==> src/rtl/cg_axi5lite_pkg.sv <==
// Shared types for the cg_axi5lite register file: response codes, FSM states
// and the byte-offset width helper.
package cg_axi5lite_pkg;

  typedef enum logic [1:0] {
    OKAY   = 2'b00,
    EXOKAY = 2'b01,
    SLVERR = 2'b10,
    DECERR = 2'b11
  } resp_t;

  typedef enum logic {
    W_COLLECT = 1'b0,
    W_RESP    = 1'b1
  } wr_state_t;

  typedef enum logic {
    R_IDLE = 1'b0,
    R_DATA = 1'b1
  } rd_state_t;

  // Number of low address bits that select a byte within one register.
  function automatic int byte_off_w(input int data_width);
    return $clog2(data_width / 8);
  endfunction

endpackage

==> src/rtl/cg_axi5lite_wr_capture.sv <==
// Independent AW / W holding registers. Presents the aligned write request
// (held value or same-cycle handshake) and flags when both halves are present.
module cg_axi5lite_wr_capture #(
  parameter int ADDR_WIDTH = 32,
  parameter int DATA_WIDTH = 32
) (
  input  logic                    clk_i,
  input  logic                    rst_i,
  input  logic                    collect_i,
  input  logic                    aw_valid_i,
  input  logic [ADDR_WIDTH-1:0]   aw_addr_i,
  input  logic [2:0]              aw_prot_i,
  output logic                    aw_ready_o,
  input  logic                    w_valid_i,
  input  logic [DATA_WIDTH-1:0]   w_data_i,
  input  logic [DATA_WIDTH/8-1:0] w_strb_i,
  output logic                    w_ready_o,
  output logic                    both_o,
  output logic [ADDR_WIDTH-1:0]   addr_o,
  output logic [2:0]              prot_o,
  output logic [DATA_WIDTH-1:0]   data_o,
  output logic [DATA_WIDTH/8-1:0] strb_o
);

  logic                    aw_held_q, aw_held_d;
  logic [ADDR_WIDTH-1:0]   aw_addr_q, aw_addr_d;
  logic [2:0]              aw_prot_q, aw_prot_d;
  logic                    w_held_q, w_held_d;
  logic [DATA_WIDTH-1:0]   w_data_q, w_data_d;
  logic [DATA_WIDTH/8-1:0] w_strb_q, w_strb_d;
  logic                    aw_hs, w_hs;

  assign aw_ready_o = collect_i && !aw_held_q;
  assign w_ready_o  = collect_i && !w_held_q;
  assign aw_hs      = aw_valid_i && aw_ready_o;
  assign w_hs       = w_valid_i && w_ready_o;
  assign both_o     = collect_i && (aw_held_q || aw_hs) && (w_held_q || w_hs);

  assign addr_o = aw_held_q ? aw_addr_q : aw_addr_i;
  assign prot_o = aw_held_q ? aw_prot_q : aw_prot_i;
  assign data_o = w_held_q  ? w_data_q  : w_data_i;
  assign strb_o = w_held_q  ? w_strb_q  : w_strb_i;

  // A completed pair is consumed on the commit edge, so nothing is held over.
  always_comb begin
    aw_held_d = aw_held_q;
    aw_addr_d = aw_addr_q;
    aw_prot_d = aw_prot_q;
    w_held_d  = w_held_q;
    w_data_d  = w_data_q;
    w_strb_d  = w_strb_q;
    if (both_o) begin
      aw_held_d = 1'b0;
      w_held_d  = 1'b0;
    end else begin
      if (aw_hs) begin
        aw_held_d = 1'b1;
        aw_addr_d = aw_addr_i;
        aw_prot_d = aw_prot_i;
      end
      if (w_hs) begin
        w_held_d = 1'b1;
        w_data_d = w_data_i;
        w_strb_d = w_strb_i;
      end
    end
  end

  always_ff @(posedge clk_i) begin
    if (rst_i) begin
      aw_held_q <= 1'b0;
      aw_addr_q <= '0;
      aw_prot_q <= '0;
      w_held_q  <= 1'b0;
      w_data_q  <= '0;
      w_strb_q  <= '0;
    end else begin
      aw_held_q <= aw_held_d;
      aw_addr_q <= aw_addr_d;
      aw_prot_q <= aw_prot_d;
      w_held_q  <= w_held_d;
      w_data_q  <= w_data_d;
      w_strb_q  <= w_strb_d;
    end
  end

endmodule

==> src/rtl/cg_axi5lite_regfile.sv <==
// AXI5-Lite subordinate register bank with byte strobes and SLVERR on out-of-range
// indices. Define CG_AXI5LITE_REGFILE_PROT_EN to reject unprivileged accesses.
module cg_axi5lite_regfile
  import cg_axi5lite_pkg::*;
#(
  parameter int                    DATA_WIDTH  = 32,
  parameter int                    ADDR_WIDTH  = 32,
  parameter int                    NUM_REGS    = 16,
  parameter logic [DATA_WIDTH-1:0] RESET_VALUE = '0
) (
  input  logic                           ACLK,
  input  logic                           ARESET,
  input  logic                           AWVALID,
  output logic                           AWREADY,
  input  logic [ADDR_WIDTH-1:0]          AWADDR,
  input  logic [2:0]                     AWPROT,
  input  logic                           WVALID,
  output logic                           WREADY,
  input  logic [DATA_WIDTH-1:0]          WDATA,
  input  logic [DATA_WIDTH/8-1:0]        WSTRB,
  output logic                           BVALID,
  input  logic                           BREADY,
  output logic [1:0]                     BRESP,
  input  logic                           ARVALID,
  output logic                           ARREADY,
  input  logic [ADDR_WIDTH-1:0]          ARADDR,
  input  logic [2:0]                     ARPROT,
  output logic                           RVALID,
  input  logic                           RREADY,
  output logic [DATA_WIDTH-1:0]          RDATA,
  output logic [1:0]                     RRESP,
  output logic [NUM_REGS*DATA_WIDTH-1:0] regs_q,
  output logic [NUM_REGS-1:0]            wr_stb
);

  localparam int STRB_W = DATA_WIDTH / 8;
  localparam int OFFS   = byte_off_w(DATA_WIDTH);

  wr_state_t               wr_state_q, wr_state_d;
  rd_state_t               rd_state_q, rd_state_d;
  logic [DATA_WIDTH-1:0]   reg_mem_q [NUM_REGS];
  logic [NUM_REGS-1:0]     wr_stb_q;
  resp_t                   bresp_q, rresp_q;
  logic [DATA_WIDTH-1:0]   rdata_q;

  logic                    wr_collect, wr_both, wr_err, wr_commit, wr_prot_ok;
  logic [ADDR_WIDTH-1:0]   wr_addr, wr_idx;
  logic [2:0]              wr_prot;
  logic [DATA_WIDTH-1:0]   wr_data;
  logic [STRB_W-1:0]       wr_strb;
  logic                    ar_hs, rd_err, rd_prot_ok;
  logic [ADDR_WIDTH-1:0]   rd_idx;
  logic [DATA_WIDTH-1:0]   rd_val;
  logic                    unused_bits;

  function automatic logic [DATA_WIDTH-1:0] merge_bytes(
    input logic [DATA_WIDTH-1:0] old_v,
    input logic [DATA_WIDTH-1:0] new_v,
    input logic [STRB_W-1:0]     strb
  );
    logic [DATA_WIDTH-1:0] r;
    r = old_v;
    for (int b = 0; b < STRB_W; b++) begin
      if (strb[b]) r[8*b +: 8] = new_v[8*b +: 8];
    end
    return r;
  endfunction

  assign wr_collect = (wr_state_q == W_COLLECT) && !ARESET;

  cg_axi5lite_wr_capture #(
    .ADDR_WIDTH (ADDR_WIDTH),
    .DATA_WIDTH (DATA_WIDTH)
  ) u_wr_capture (
    .clk_i      (ACLK),
    .rst_i      (ARESET),
    .collect_i  (wr_collect),
    .aw_valid_i (AWVALID),
    .aw_addr_i  (AWADDR),
    .aw_prot_i  (AWPROT),
    .aw_ready_o (AWREADY),
    .w_valid_i  (WVALID),
    .w_data_i   (WDATA),
    .w_strb_i   (WSTRB),
    .w_ready_o  (WREADY),
    .both_o     (wr_both),
    .addr_o     (wr_addr),
    .prot_o     (wr_prot),
    .data_o     (wr_data),
    .strb_o     (wr_strb)
  );

`ifdef CG_AXI5LITE_REGFILE_PROT_EN
  assign wr_prot_ok = wr_prot[0];
  assign rd_prot_ok = ARPROT[0];
`else
  assign wr_prot_ok = 1'b1;
  assign rd_prot_ok = 1'b1;
`endif

  assign unused_bits = ^{wr_prot, ARPROT};

  assign wr_idx    = wr_addr >> OFFS;
  assign wr_err    = (wr_idx >= ADDR_WIDTH'(NUM_REGS)) || !wr_prot_ok;
  assign wr_commit = wr_both && !wr_err;

  assign rd_idx = ARADDR >> OFFS;
  assign rd_err = (rd_idx >= ADDR_WIDTH'(NUM_REGS)) || !rd_prot_ok;
  assign ar_hs  = ARVALID && ARREADY;

  always_comb begin
    rd_val = '0;
    for (int i = 0; i < NUM_REGS; i++) begin
      if (rd_idx == ADDR_WIDTH'(i)) rd_val = reg_mem_q[i];
    end
  end

  // Write FSM: state register, next state, outputs.
  always_ff @(posedge ACLK) begin
    if (ARESET) wr_state_q <= W_COLLECT;
    else        wr_state_q <= wr_state_d;
  end

  always_comb begin
    wr_state_d = wr_state_q;
    case (wr_state_q)
      W_COLLECT: if (wr_both) wr_state_d = W_RESP;
      W_RESP:    if (BREADY)  wr_state_d = W_COLLECT;
      default:   wr_state_d = W_COLLECT;
    endcase
  end

  always_comb begin
    BVALID = (wr_state_q == W_RESP);
    BRESP  = bresp_q;
  end

  // Read FSM: state register, next state, outputs.
  always_ff @(posedge ACLK) begin
    if (ARESET) rd_state_q <= R_IDLE;
    else        rd_state_q <= rd_state_d;
  end

  always_comb begin
    rd_state_d = rd_state_q;
    case (rd_state_q)
      R_IDLE:  if (ar_hs)  rd_state_d = R_DATA;
      R_DATA:  if (RREADY) rd_state_d = R_IDLE;
      default: rd_state_d = R_IDLE;
    endcase
  end

  always_comb begin
    ARREADY = (rd_state_q == R_IDLE) && !ARESET;
    RVALID  = (rd_state_q == R_DATA);
    RDATA   = rdata_q;
    RRESP   = rresp_q;
  end

  // Read data samples reg_mem_q before this edge's commit lands.
  always_ff @(posedge ACLK) begin
    if (ARESET) begin
      for (int i = 0; i < NUM_REGS; i++) reg_mem_q[i] <= RESET_VALUE;
      wr_stb_q <= '0;
      bresp_q  <= OKAY;
      rresp_q  <= OKAY;
      rdata_q  <= '0;
    end else begin
      wr_stb_q <= '0;
      if (wr_both) bresp_q <= wr_err ? SLVERR : OKAY;
      for (int i = 0; i < NUM_REGS; i++) begin
        if (wr_commit && (wr_idx == ADDR_WIDTH'(i))) begin
          reg_mem_q[i] <= merge_bytes(reg_mem_q[i], wr_data, wr_strb);
          wr_stb_q[i]  <= 1'b1;
        end
      end
      if (ar_hs) begin
        rdata_q <= rd_err ? '0 : rd_val;
        rresp_q <= rd_err ? SLVERR : OKAY;
      end
    end
  end

  assign wr_stb = wr_stb_q;

  for (genvar g = 0; g < NUM_REGS; g++) begin : g_regs_out
    assign regs_q[g*DATA_WIDTH +: DATA_WIDTH] = reg_mem_q[g];
  end

endmodule

==> config.mk <==
export PLATFORM = ihp-sg13g2
export DESIGN_NAME = cg_axi5lite_regfile
export DESIGN_NICKNAME = d
export VERILOG_FILES = /design/src/rtl/cg_axi5lite_pkg.sv /design/src/rtl/cg_axi5lite_wr_capture.sv /design/src/rtl/cg_axi5lite_regfile.sv
export SDC_FILE = /design/constraint.sdc
export NUM_CORES = 1
export LEC_CHECK = 0
export BUFFER_PORTS_ARGS = -buffer_cell sg13g2_buf_2
export CAP_MARGIN = 0
export CORE_UTILIZATION = 56
export CTS_CLUSTER_SIZE = 8
export DETAILED_ROUTE_END_ITERATION = 6
export GPL_TIMING_DRIVEN = 0
export PLACE_DENSITY = 0.82
export SLEW_MARGIN = 20
export SYNTH_ARGS = -nofsm -noshare
export SYNTH_HDL_FRONTEND = slang
export SYNTH_SLANG_ARGS = --single-unit
==> constraint.sdc <==
create_clock -name ACLK -period 2.4 [get_ports ACLK]
set_clock_uncertainty 0.15 [all_clocks]
set_input_delay 0.24 -clock ACLK [delete_from_list [all_inputs] [get_ports ACLK]]
set_output_delay 0.24 -clock ACLK [all_outputs]
set_load 0.02 [all_outputs]
==> flow_metrics.tcl, run 1 <==
set metrics [dict create \
    fp-row-count 86 \
    synth_common_cells "dfrbpq_1 (632), nand2_1 (612), a21oi_1 (338)" \
    drive_above_1_share 0.216 \
    overflow 0 \
    initial_core_util 0.564 \
    synth_top_area_cell "dfrbpq_1" \
    grt_max_degree 17 \
    netlist_area_um2 59700 \
    firstDrtPassIters 6 \
    max_clock_freq_ghz 0.398 \
    required_ns 2.47 \
    period_share 1.05 \
    grt_pass1_vias 34734 \
    post_drt_via_cell_ratio 7.25 \
    antenna_found_initial 4 \
    fin_area_um2 78600 \
    cpMaxStageDelayCell "buf_1" \
    min_period_ns 2.51 \
    worst_slack_ns -0.111 \
    cp-end-kind "flip-flop" \
    startpoint_type "input pin" \
    r2r_cells 15 \
    root_buffer "buf_16" \
    n_antenna_cell 0 \
    syn_inst 3571 \
    place_congestion 0.671 \
    final_nets 5407 \
    critPathKind "input pin to flip-flop" \
    syn_avg_cell_area_um2 16.7 \
    io_buffer_count 663 \
    design.die.area_um2 131000 \
    fp.dieW_um 362 \
    num_vias 38357 \
    fp.coreArea_um2 106000 \
    post-synth-top-count-cell "dfrbpq_1" \
    worstPathArrival_ns 2.58 \
    grt_pass1_wl_um 345000 \
    cts_tree "built" \
    fp.dieH_um 362 \
    status "finished with violations" \
    worst_pin_slew_ns 0.761 \
    crit_chain "buf_2 -> buf_2 -> buf_2 -> buf_2 -> buf_2 -> buf_1 -> buf_1 -> nor2b_1 -> a21oi_1 -> nor4_1 -> nor4_1 -> a22oi_1" \
    drt-initial-drc-count 5343 \
    ys_warn_count 1 \
    wl_um 264000 \
    crit_path_frequent_cell "buf_2" \
    cts_num_sinks 632 \
    clkLatencyLatePin_ns 0.35 \
    finalNonFillerCells 5293 \
    place_inst 5088 \
    hold_class "flip-flop to flip-flop" \
    slew_headroom 0.697 \
    hold_path_depth 2 \
    ant_nets 0 \
    synthFlopType "dfrbpq_1" \
    drv_fanout 1 \
    nWellTaps 0 \
    cp_max_fo 8 \
    setup_viol 86 \
    h-tree-depth 4 \
    violations "max-fanout violations, negative setup slack" \
    placed_cell_area_um2 71900 \
    cap_violations 0 \
    synth_area_leaders "dfrbpq_1 (52%), nand2_1 (7.4%), nand3b_1 (5.9%), a21oi_1 (5.1%), o21ai_1 (4.6%)" \
    n_fill_cell 4651 \
    grt_usage 0.252 \
    crit_path_max_incr_delay_ns 0.34 \
    clkSlewWorstSetupHoldPaths_ns 0.02 \
    synth-seq-cells 632 \
    cts_made_buffers 96 \
    ios 682 \
    ctsLongestPathBuffers 3 \
    netlist.area_leader.share 0.519 \
    syn_to_final_growth_pct 31.6 \
    drc 0 \
    p_leak_nw 2240 \
    finalHoldViolations 0 \
    seq_area_frac_synth 0.519 \
    power.density_nw_per_um2 324 \
    hpwlAfterDp_um 211000 \
    yosysUniqueCellTypes 36 \
    wl_per_cell_um 49.9 \
    ir_worst_vdd_mv 17.8 \
    finalMaxSlewViolations 0 \
]
[layer usage]
layer	wire [um]	part of all wire	vias to the layer above	global-route usage
Metal4	43300	0.16	851	0.0830
Metal3	118000	0.45	4137	0.422
Metal5	13700	0.052	-	0.0315
Metal1	-	-	15857	-
Metal2	88500	0.34	17512	0.480
[flip-flops by register name (all words and copies together), names as in the netlist]
register	count
u_wr_capture.aw_addr_q	30
reg_mem_q	512
u_wr_capture.w_strb_q	4
wr_stb	16
RRESP	1
BRESP	1
u_wr_capture.w_held_q	1
BVALID	1
RDATA	32
u_wr_capture.aw_held_q	1
u_wr_capture.w_data_q	32
RVALID	1
[path summary, 6_finish.rpt]
path,startpoint,slack (ns),endpoint
min,u_wr_capture.aw_addr_q[29],0.15,u_wr_capture.aw_addr_q[29]
max reg2reg,u_wr_capture.aw_held_q,-0.01,reg_mem_q[0][113]
min reg2reg,u_wr_capture.aw_addr_q[29],0.15,u_wr_capture.aw_addr_q[29]
max,ARADDR[2],-0.11,RDATA[17]
[layout make-up]
class | instances | area (um^2) | area share
flip-flops and latches | 632 | 31000 | 0.394
multi-input cells | 2456 | 24500 | 0.312
repair buffers | 999 | 9610 | 0.122
tie cells | 634 | 4600 | 0.0586
clock buffers | 97 | 4400 | 0.0560
plain buffers | 444 | 4290 | 0.0547
inverters | 31 | 187 | 0.00238
[placed cells by master (no fill, tap or decap), types with 46 or more instances in the layout]
master           n
a21o_1          84
a21oi_1        326
a22oi_1        206
and4_1          54
buf_1          383
buf_16          99
buf_2          862
buf_4           98
dfrbpq_1       631
dlygate4sd3_1   71
mux2_1          46
nand2_1        611
nand2b_1        47
nand3b_1       279
nand4_1         72
nor2_1         100
nor2b_1         68
o21ai_1        305
tiehi          632
[metrics by stage]
stage	util	setup slack [ns]	setup TNS (ns)	hold slack [ns]	power, mW
2_1_floorplan	-	0.637	0	0.127	15.3
3_3_place_gp	0.664	-0.164	-1.58	0.133	15.9
3_5_place_dp	0.679	-1.08	-319.21	0.139	16.1
4_1_cts	0.738	-0.0129	-0.0129	0.146	25.1
5_1_grt	0.742	-0.0351	-0.311	0.164	25.6
6_report	0.742	-0.111	-2.84	0.148	25.4
[cell families (layout without fill, tap and decap cells)]
| family | count (synthesis) | in the layout | share of synthesized area |
|---|---|---|---|
| other | 2 | 634 | 0.000243 |
| muxes | 57 | 57 | 0.0207 |
| AOI/OAI and AO/OA | 952 | 952 | 0.158 |
| DFF | 632 | 632 | 0.519 |
| buffers and inverters | 481 | 1571 | 0.0736 |
| and+or+nand+nor | 1447 | 1447 | 0.229 |
[repair_timing]
action	CTS	global route
gates resized for setup	130	60
hold buffers	71	0
setup buffers	27	16
hold endpoints to repair	70	0
endpoints found under the setup margin	574	358
pin swaps	20	20
[report_power, final]
part,internal (mW),switching [mW],total (mW)
logic,0.560,1.25,1.81
clock network,5.87,3.32,9.19
registers,14.4,0.0447,14.4
total,20.8,4.61,25.4
[worst max-delay path, delay by kind of cell]
| family | cells | cell delay (ns) |
|---|---|---|
| buf+inv | 7 | 1.62 |
| compound gates | 2 | 0.28 |
| simple gates | 3 | 0.43 |
Note: power is estimated with default switching activity, not from simulation.
==> inputs of run 2 (changes only) <==
--- a/config.mk
+++ b/config.mk
@@ -7,11 +7,14 @@
 export LEC_CHECK = 0
 export BUFFER_PORTS_ARGS = -buffer_cell sg13g2_buf_2
 export CAP_MARGIN = 0
-export CORE_UTILIZATION = 56
+export CELL_PAD_IN_SITES_DETAIL_PLACEMENT = 1
+export CELL_PAD_IN_SITES_GLOBAL_PLACEMENT = 1
+export CORE_UTILIZATION = 45
 export CTS_CLUSTER_SIZE = 8
 export DETAILED_ROUTE_END_ITERATION = 6
 export GPL_TIMING_DRIVEN = 0
-export PLACE_DENSITY = 0.82
+export HOLD_SLACK_MARGIN = 0.15
+export PLACE_DENSITY_LB_ADDON = 0.1
 export SLEW_MARGIN = 20
 export SYNTH_ARGS = -nofsm -noshare
 export SYNTH_HDL_FRONTEND = slang
==> constraint.sdc (replaced) <==
create_clock -name ACLK -period 2.4 [get_ports ACLK]
set_clock_uncertainty 0.15 [all_clocks]
set_input_delay 0.48 -clock ACLK [delete_from_list [all_inputs] [get_ports ACLK]]
set_output_delay 0.48 -clock ACLK [all_outputs]
set_load 0.02 [all_outputs]
==> flow_metrics.tcl, run 2 (same netlist as run 1, synthesis figures left out) <==
set metrics [dict create \
    power.density_nw_per_um2 323 \
    drive_above_1_share 0.220 \
    root_buffer "buf_16" \
    wl_um 291000 \
    setup_viol 83 \
    multi_input_comb_area_um2 24600 \
    hp-start "u_wr_capture.aw_addr_q[12]" \
    n_fill_cell 8689 \
    cp_max_fo 8 \
    cp-end-kind "flip-flop" \
    period_share 1.06 \
    clockPowerShare 0.363 \
    clkLatencyLatePin_ns 0.36 \
    dr_wl_metal3_um 127000 \
    post_drt_via_cell_ratio 7.12 \
    ir_worst_vdd_mv 36.7 \
    place_congestion 0.629 \
    fin_area_um2 79300 \
    switching_share 0.186 \
    slew_headroom 0.658 \
    internal-power_mw 20.8 \
    r2r-start "RVALID" \
    antenna_found_initial 4 \
    drt-initial-drc-count 5084 \
    r2r_cells 8 \
    drc 0 \
    grt_max_degree 17 \
    syn_to_final_growth_pct 32.8 \
    p_comb_frac 0.074 \
    violations "max-fanout violations, negative setup slack" \
    required_ns 2.45 \
    ctsLongestPathBuffers 3 \
    final_nets 5425 \
    design.die.area_um2 159000 \
    wl_metal4_um 39300 \
    mostFrequentLayoutCells "buf_2 (852), tiehi (632), dfrbpq_1 (631)" \
    drv_fanout 1 \
    grt_usage 0.229 \
    final_common_cell "buf_2" \
    p_total_mw 25.6 \
    largest_reg_flops 512 \
    startpoint_type "input pin" \
    max_clock_freq_ghz 0.392 \
    layout.area.seq_um2 31000 \
    num_vias 37831 \
    fp.coreArea_um2 131000 \
    min_period_ns 2.55 \
    ant_nets 0 \
    finalHoldViolations 0 \
    ios 682 \
    grt_pass1_vias 35207 \
    clkSlewWorstSetupHoldPaths_ns 0.03 \
    p_leak_nw 3170 \
    cts_made_buffers 96 \
    worst_hold_path.endpoint "u_wr_capture.aw_addr_q[12]" \
    n_antenna_cell 0 \
    top_register "reg_mem_q" \
    fp.dieW_um 399 \
    initial_core_util 0.457 \
    critPathKind "input pin to flip-flop" \
    worst_pin_slew_ns 0.858 \
    critPathLaunch "ARADDR[5]" \
    r2r-end "RDATA[28]" \
    worst_slack_ns -0.149 \
    placed_cell_area_um2 71900 \
    overflow 0 \
    grt_pass1_wl_um 378000 \
    hold_path_depth 2 \
    hold_class "flip-flop to flip-flop" \
    wl_per_cell_um 54.8 \
    worstPathArrival_ns 2.60 \
    h-tree-depth 4 \
    status "finished with violations" \
    metal2Wirelength_um 118000 \
    reg2reg_slack_ns -0.03 \
    fp.dieH_um 399 \
    power_frac_seq 0.563 \
    finalMaxSlewViolations 0 \
    nWellTaps 0 \
    cts_num_sinks 632 \
    cts_tree "built" \
    io_buffer_count 663 \
    fp-row-count 95 \
    switchingPower_mw 4.77 \
    cap_violations 0 \
    firstDrtPassIters 5 \
    post-place-ws_ns -1.67 \
    hpwlAfterDp_um 235000 \
]
## run 2: cell types whose count changed in the layout (fill, tap and decap cells not counted), moves of 6 or more
| cell | before | now |
|---|---|---|
| nor4_2 | 18 | 27 |
| buf_2 | 862 | 852 |
| a21oi_1 | 326 | 332 |
| a21oi_2 | 12 | 6 |
| nor4_1 | 36 | 27 |
| buf_8 | 27 | 49 |
## run 2: through the flow
step	utilization	std cells	hold WS (ns)	setup TNS (ns)
floorplan	-	4203	0.127	0
global placement	0.538	4866	0.134	-24.10
detailed placement	0.550	5088	0.142	-328.14
CTS	0.603	5301	0.150	0
global route	0.607	5311	0.164	-0.0653
finish	0.607	5311	0.150	-2.99
## run 2: final cells by class
| type | instances | share of cell area |
|---|---|---|
| Sequential cell | 632 | 0.391 |
| Multi-Input combinational cell | 2456 | 0.310 |
| Inverter | 31 | 0.00236 |
| Clock buffer | 97 | 0.0555 |
| Tie cell | 634 | 0.0580 |
| Timing Repair Buffer | 1014 | 0.128 |
| Buffer | 447 | 0.0547 |
## run 2: how the worst max path moves through the flow
stage	slack, ns	end
after floorplan	0.40	reg_mem_q[1][100]
after global placement	-0.82	RDATA[24]
after detailed placement	-1.67	RDATA[24]
after CTS	0.0008	RDATA[24]
after global routing	-0.01	reg_mem_q[0][201]
final	-0.15	RDATA[28]
## run 2: power by group through the flow
| stage | Combinational, mW | Clock (mW) | Sequential [mW] |
|---|---|---|---|
| after floorplan | 0.779 | 0 | 14.5 |
| after global placement | 1.47 | 0 | 14.5 |
| after detailed placement | 1.62 | 0 | 14.5 |
| after CTS | 1.74 | 9.13 | 14.4 |
| after global routing | 1.94 | 9.51 | 14.4 |
| final | 1.89 | 9.30 | 14.4 |
## run 2: critical path, stage by stage
cell and delay, ns:
buf_2 0.08, nor2b_1 0.11, buf_1 0.11, buf_2 0.14, buf_1 0.37, buf_1 0.35, buf_2 0.34, a22oi_1 0.20
nor2_1 0.09, a22oi_1 0.10, and4_1 0.13, a22oi_1 0.08
## run 2: metal layers
layer,global-route usage,vias to the layer above,share of wire
Metal3,0.364,3137,0.44
Metal1,-,15938,-
Metal4,0.0559,425,0.13
Metal2,0.496,18331,0.40
Metal5,0.0140,-,0.025
## run 2: what timing repair did
action / CTS / global route
resized for setup: 197 / 56
setup endpoints to repair: 576 / 343
gates cloned: 0 / 0
setup buffers: 46 / 12
endpoints found under the hold margin: 68 / 0
hold buffers: 71 / 0
pin swaps: 38 / 22
==> inputs of run 3 (changes only) <==
--- a/config.mk
+++ b/config.mk
@@ -14,6 +14,7 @@
 export DETAILED_ROUTE_END_ITERATION = 6
 export GPL_TIMING_DRIVEN = 0
 export HOLD_SLACK_MARGIN = 0.15
+export MAX_ROUTING_LAYER = Metal4
 export PLACE_DENSITY_LB_ADDON = 0.1
 export SLEW_MARGIN = 20
 export SYNTH_ARGS = -nofsm -noshare
==> flow_metrics.tcl, run 3 (same netlist as run 1, synthesis figures left out) <==
set metrics [dict create \
    status "finished with violations" \
    violations "design-rule violations, max-fanout violations, negative setup slack" \
    n_antenna_cell 0 \
    worst_pin_slew_ns 0.853 \
    place_inst 5088 \
    fp.dieW_um 399 \
    wl_metal4_um 37800 \
    slew_headroom 0.660 \
    cp-end-kind "flip-flop" \
    fp-row-count 95 \
    cts_num_sinks 632 \
    num_vias 38815 \
    nWellTaps 0 \
    setup_viol 79 \
    root_buffer "buf_16" \
    ir_worst_vdd_mv 36.3 \
    metal2Wirelength_um 120000 \
    required_ns 2.46 \
    finalMaxSlewViolations 0 \
    cts_made_buffers 96 \
    clockPowerShare 0.363 \
    internal-power_mw 20.8 \
    post_drt_via_cell_ratio 7.31 \
    clkSlewWorstSetupHoldPaths_ns 0.03 \
    hold_class "flip-flop to flip-flop" \
    cts_tree "built" \
    n_fill_cell 8688 \
    wl_um 294000 \
    switching_share 0.187 \
    finalHoldViolations 0 \
    firstDrtPassIters 7 \
    final_nets 5426 \
    min_period_ns 2.57 \
    drive_above_1_share 0.221 \
    initial_core_util 0.457 \
    io_buffer_count 663 \
    period_share 1.07 \
    ant_nets 0 \
    largest_reg_flops 512 \
    fin_tns_setup_ns -3.48 \
    fin_area_um2 79400 \
    overflow 0 \
    whs_ns 0.147 \
    wl_per_cell_um 55.3 \
    dr_wl_metal3_um 136000 \
    startpoint_type "input pin" \
    drc 54 \
    max_clock_freq_ghz 0.388 \
    p_comb_frac 0.075 \
    finalNonFillerCells 5312 \
    fp.dieH_um 399 \
    place_congestion 0.791 \
    drv_fanout 1 \
    syn_to_final_growth_pct 32.9 \
    reg2reg_slack_ns -0.02 \
    p_leak_nw 3170 \
    grt_max_degree 17 \
    design.die.area_um2 159000 \
    cap_violations 0 \
    switchingPower_mw 4.79 \
    placed_cell_area_um2 71900 \
    cp_max_fo 8 \
    worstPathArrival_ns 2.64 \
    ctsLongestPathBuffers 3 \
    hpwlAfterDp_um 235000 \
    fin_util 0.607 \
    final_common_cell "buf_2" \
    fp.coreArea_um2 131000 \
    drt-initial-drc-count 5609 \
    worst_slack_ns -0.175 \
    post-place-ws_ns -1.67 \
    critPathKind "input pin to flip-flop" \
    p_total_mw 25.6 \
    clkLatencyLatePin_ns 0.38 \
    top_register "reg_mem_q" \
    mostFrequentLayoutCells "buf_2 (848), tiehi (632), dfrbpq_1 (631)" \
    antenna_found_initial 2 \
    power_frac_seq 0.563 \
    h-tree-depth 4 \
    grt_pass1_vias 35569 \
    power.density_nw_per_um2 323 \
    ios 682 \
    grt_usage 0.317 \
    grt_pass1_wl_um 384000 \
]
-- run 3: power groups by stage --
stage	Combinational [mW]	Sequential, mW	Clock (mW)
floorplan	0.779	14.5	0
global placement	1.47	14.5	0
detailed placement	1.62	14.5	0
CTS	1.74	14.4	9.13
global route	1.95	14.4	9.51
finish	1.91	14.4	9.29
-- run 3: critical path: stages --
cell	delay (ns)
buf_2	0.07
nor4_2	0.26
buf_2	0.19
nand3_1	0.11
buf_1	0.13
buf_4	0.10
buf_1	0.21
nor3_2	0.51
a221oi_1	0.30
and4_1	0.17
a22oi_1	0.10
-- run 3: routing by layer --
metal	vias up	part of all wire	track usage
Metal3	3619	0.46	0.382
Metal1	15939	-	-
Metal5	-	0	-
Metal2	19257	0.41	0.530
Metal4	0	0.13	0.0233
-- run 3: worst paths after layout --
| kind | from | endpoint | cells past startpoint |
|---|---|---|---|
| hold reg to reg | u_wr_capture.aw_addr_q[17] | u_wr_capture.aw_addr_q[17] | 2 |
| setup reg to reg | u_wr_capture.aw_held_q | reg_mem_q[0][142] | 15 |
| hold / removal | u_wr_capture.aw_addr_q[17] | u_wr_capture.aw_addr_q[17] | 2 |
| setup / recovery | ARADDR[9] | RDATA[1] | 11 |
-- run 3: final cells by class --
| cell class | instances | area [um^2] | area share |
|---|---|---|---|
| tie cells | 634 | 4600 | 0.0580 |
| clock buffers | 97 | 4400 | 0.0554 |
| inverters | 31 | 187 | 0.00235 |
| repair buffers | 1016 | 10200 | 0.129 |
| multi-input cells | 2456 | 24600 | 0.310 |
| flip-flops and latches | 632 | 31000 | 0.390 |
| plain buffers | 446 | 4330 | 0.0545 |
-- run 3: what timing repair did --
action                     in CTS  in global routing
resized for setup             197                 68
setup buffers                  46                 14
hold endpoints to repair       68                  0
pin swaps                      38                 28
setup endpoints to repair     576                379
hold buffers                   71                  0
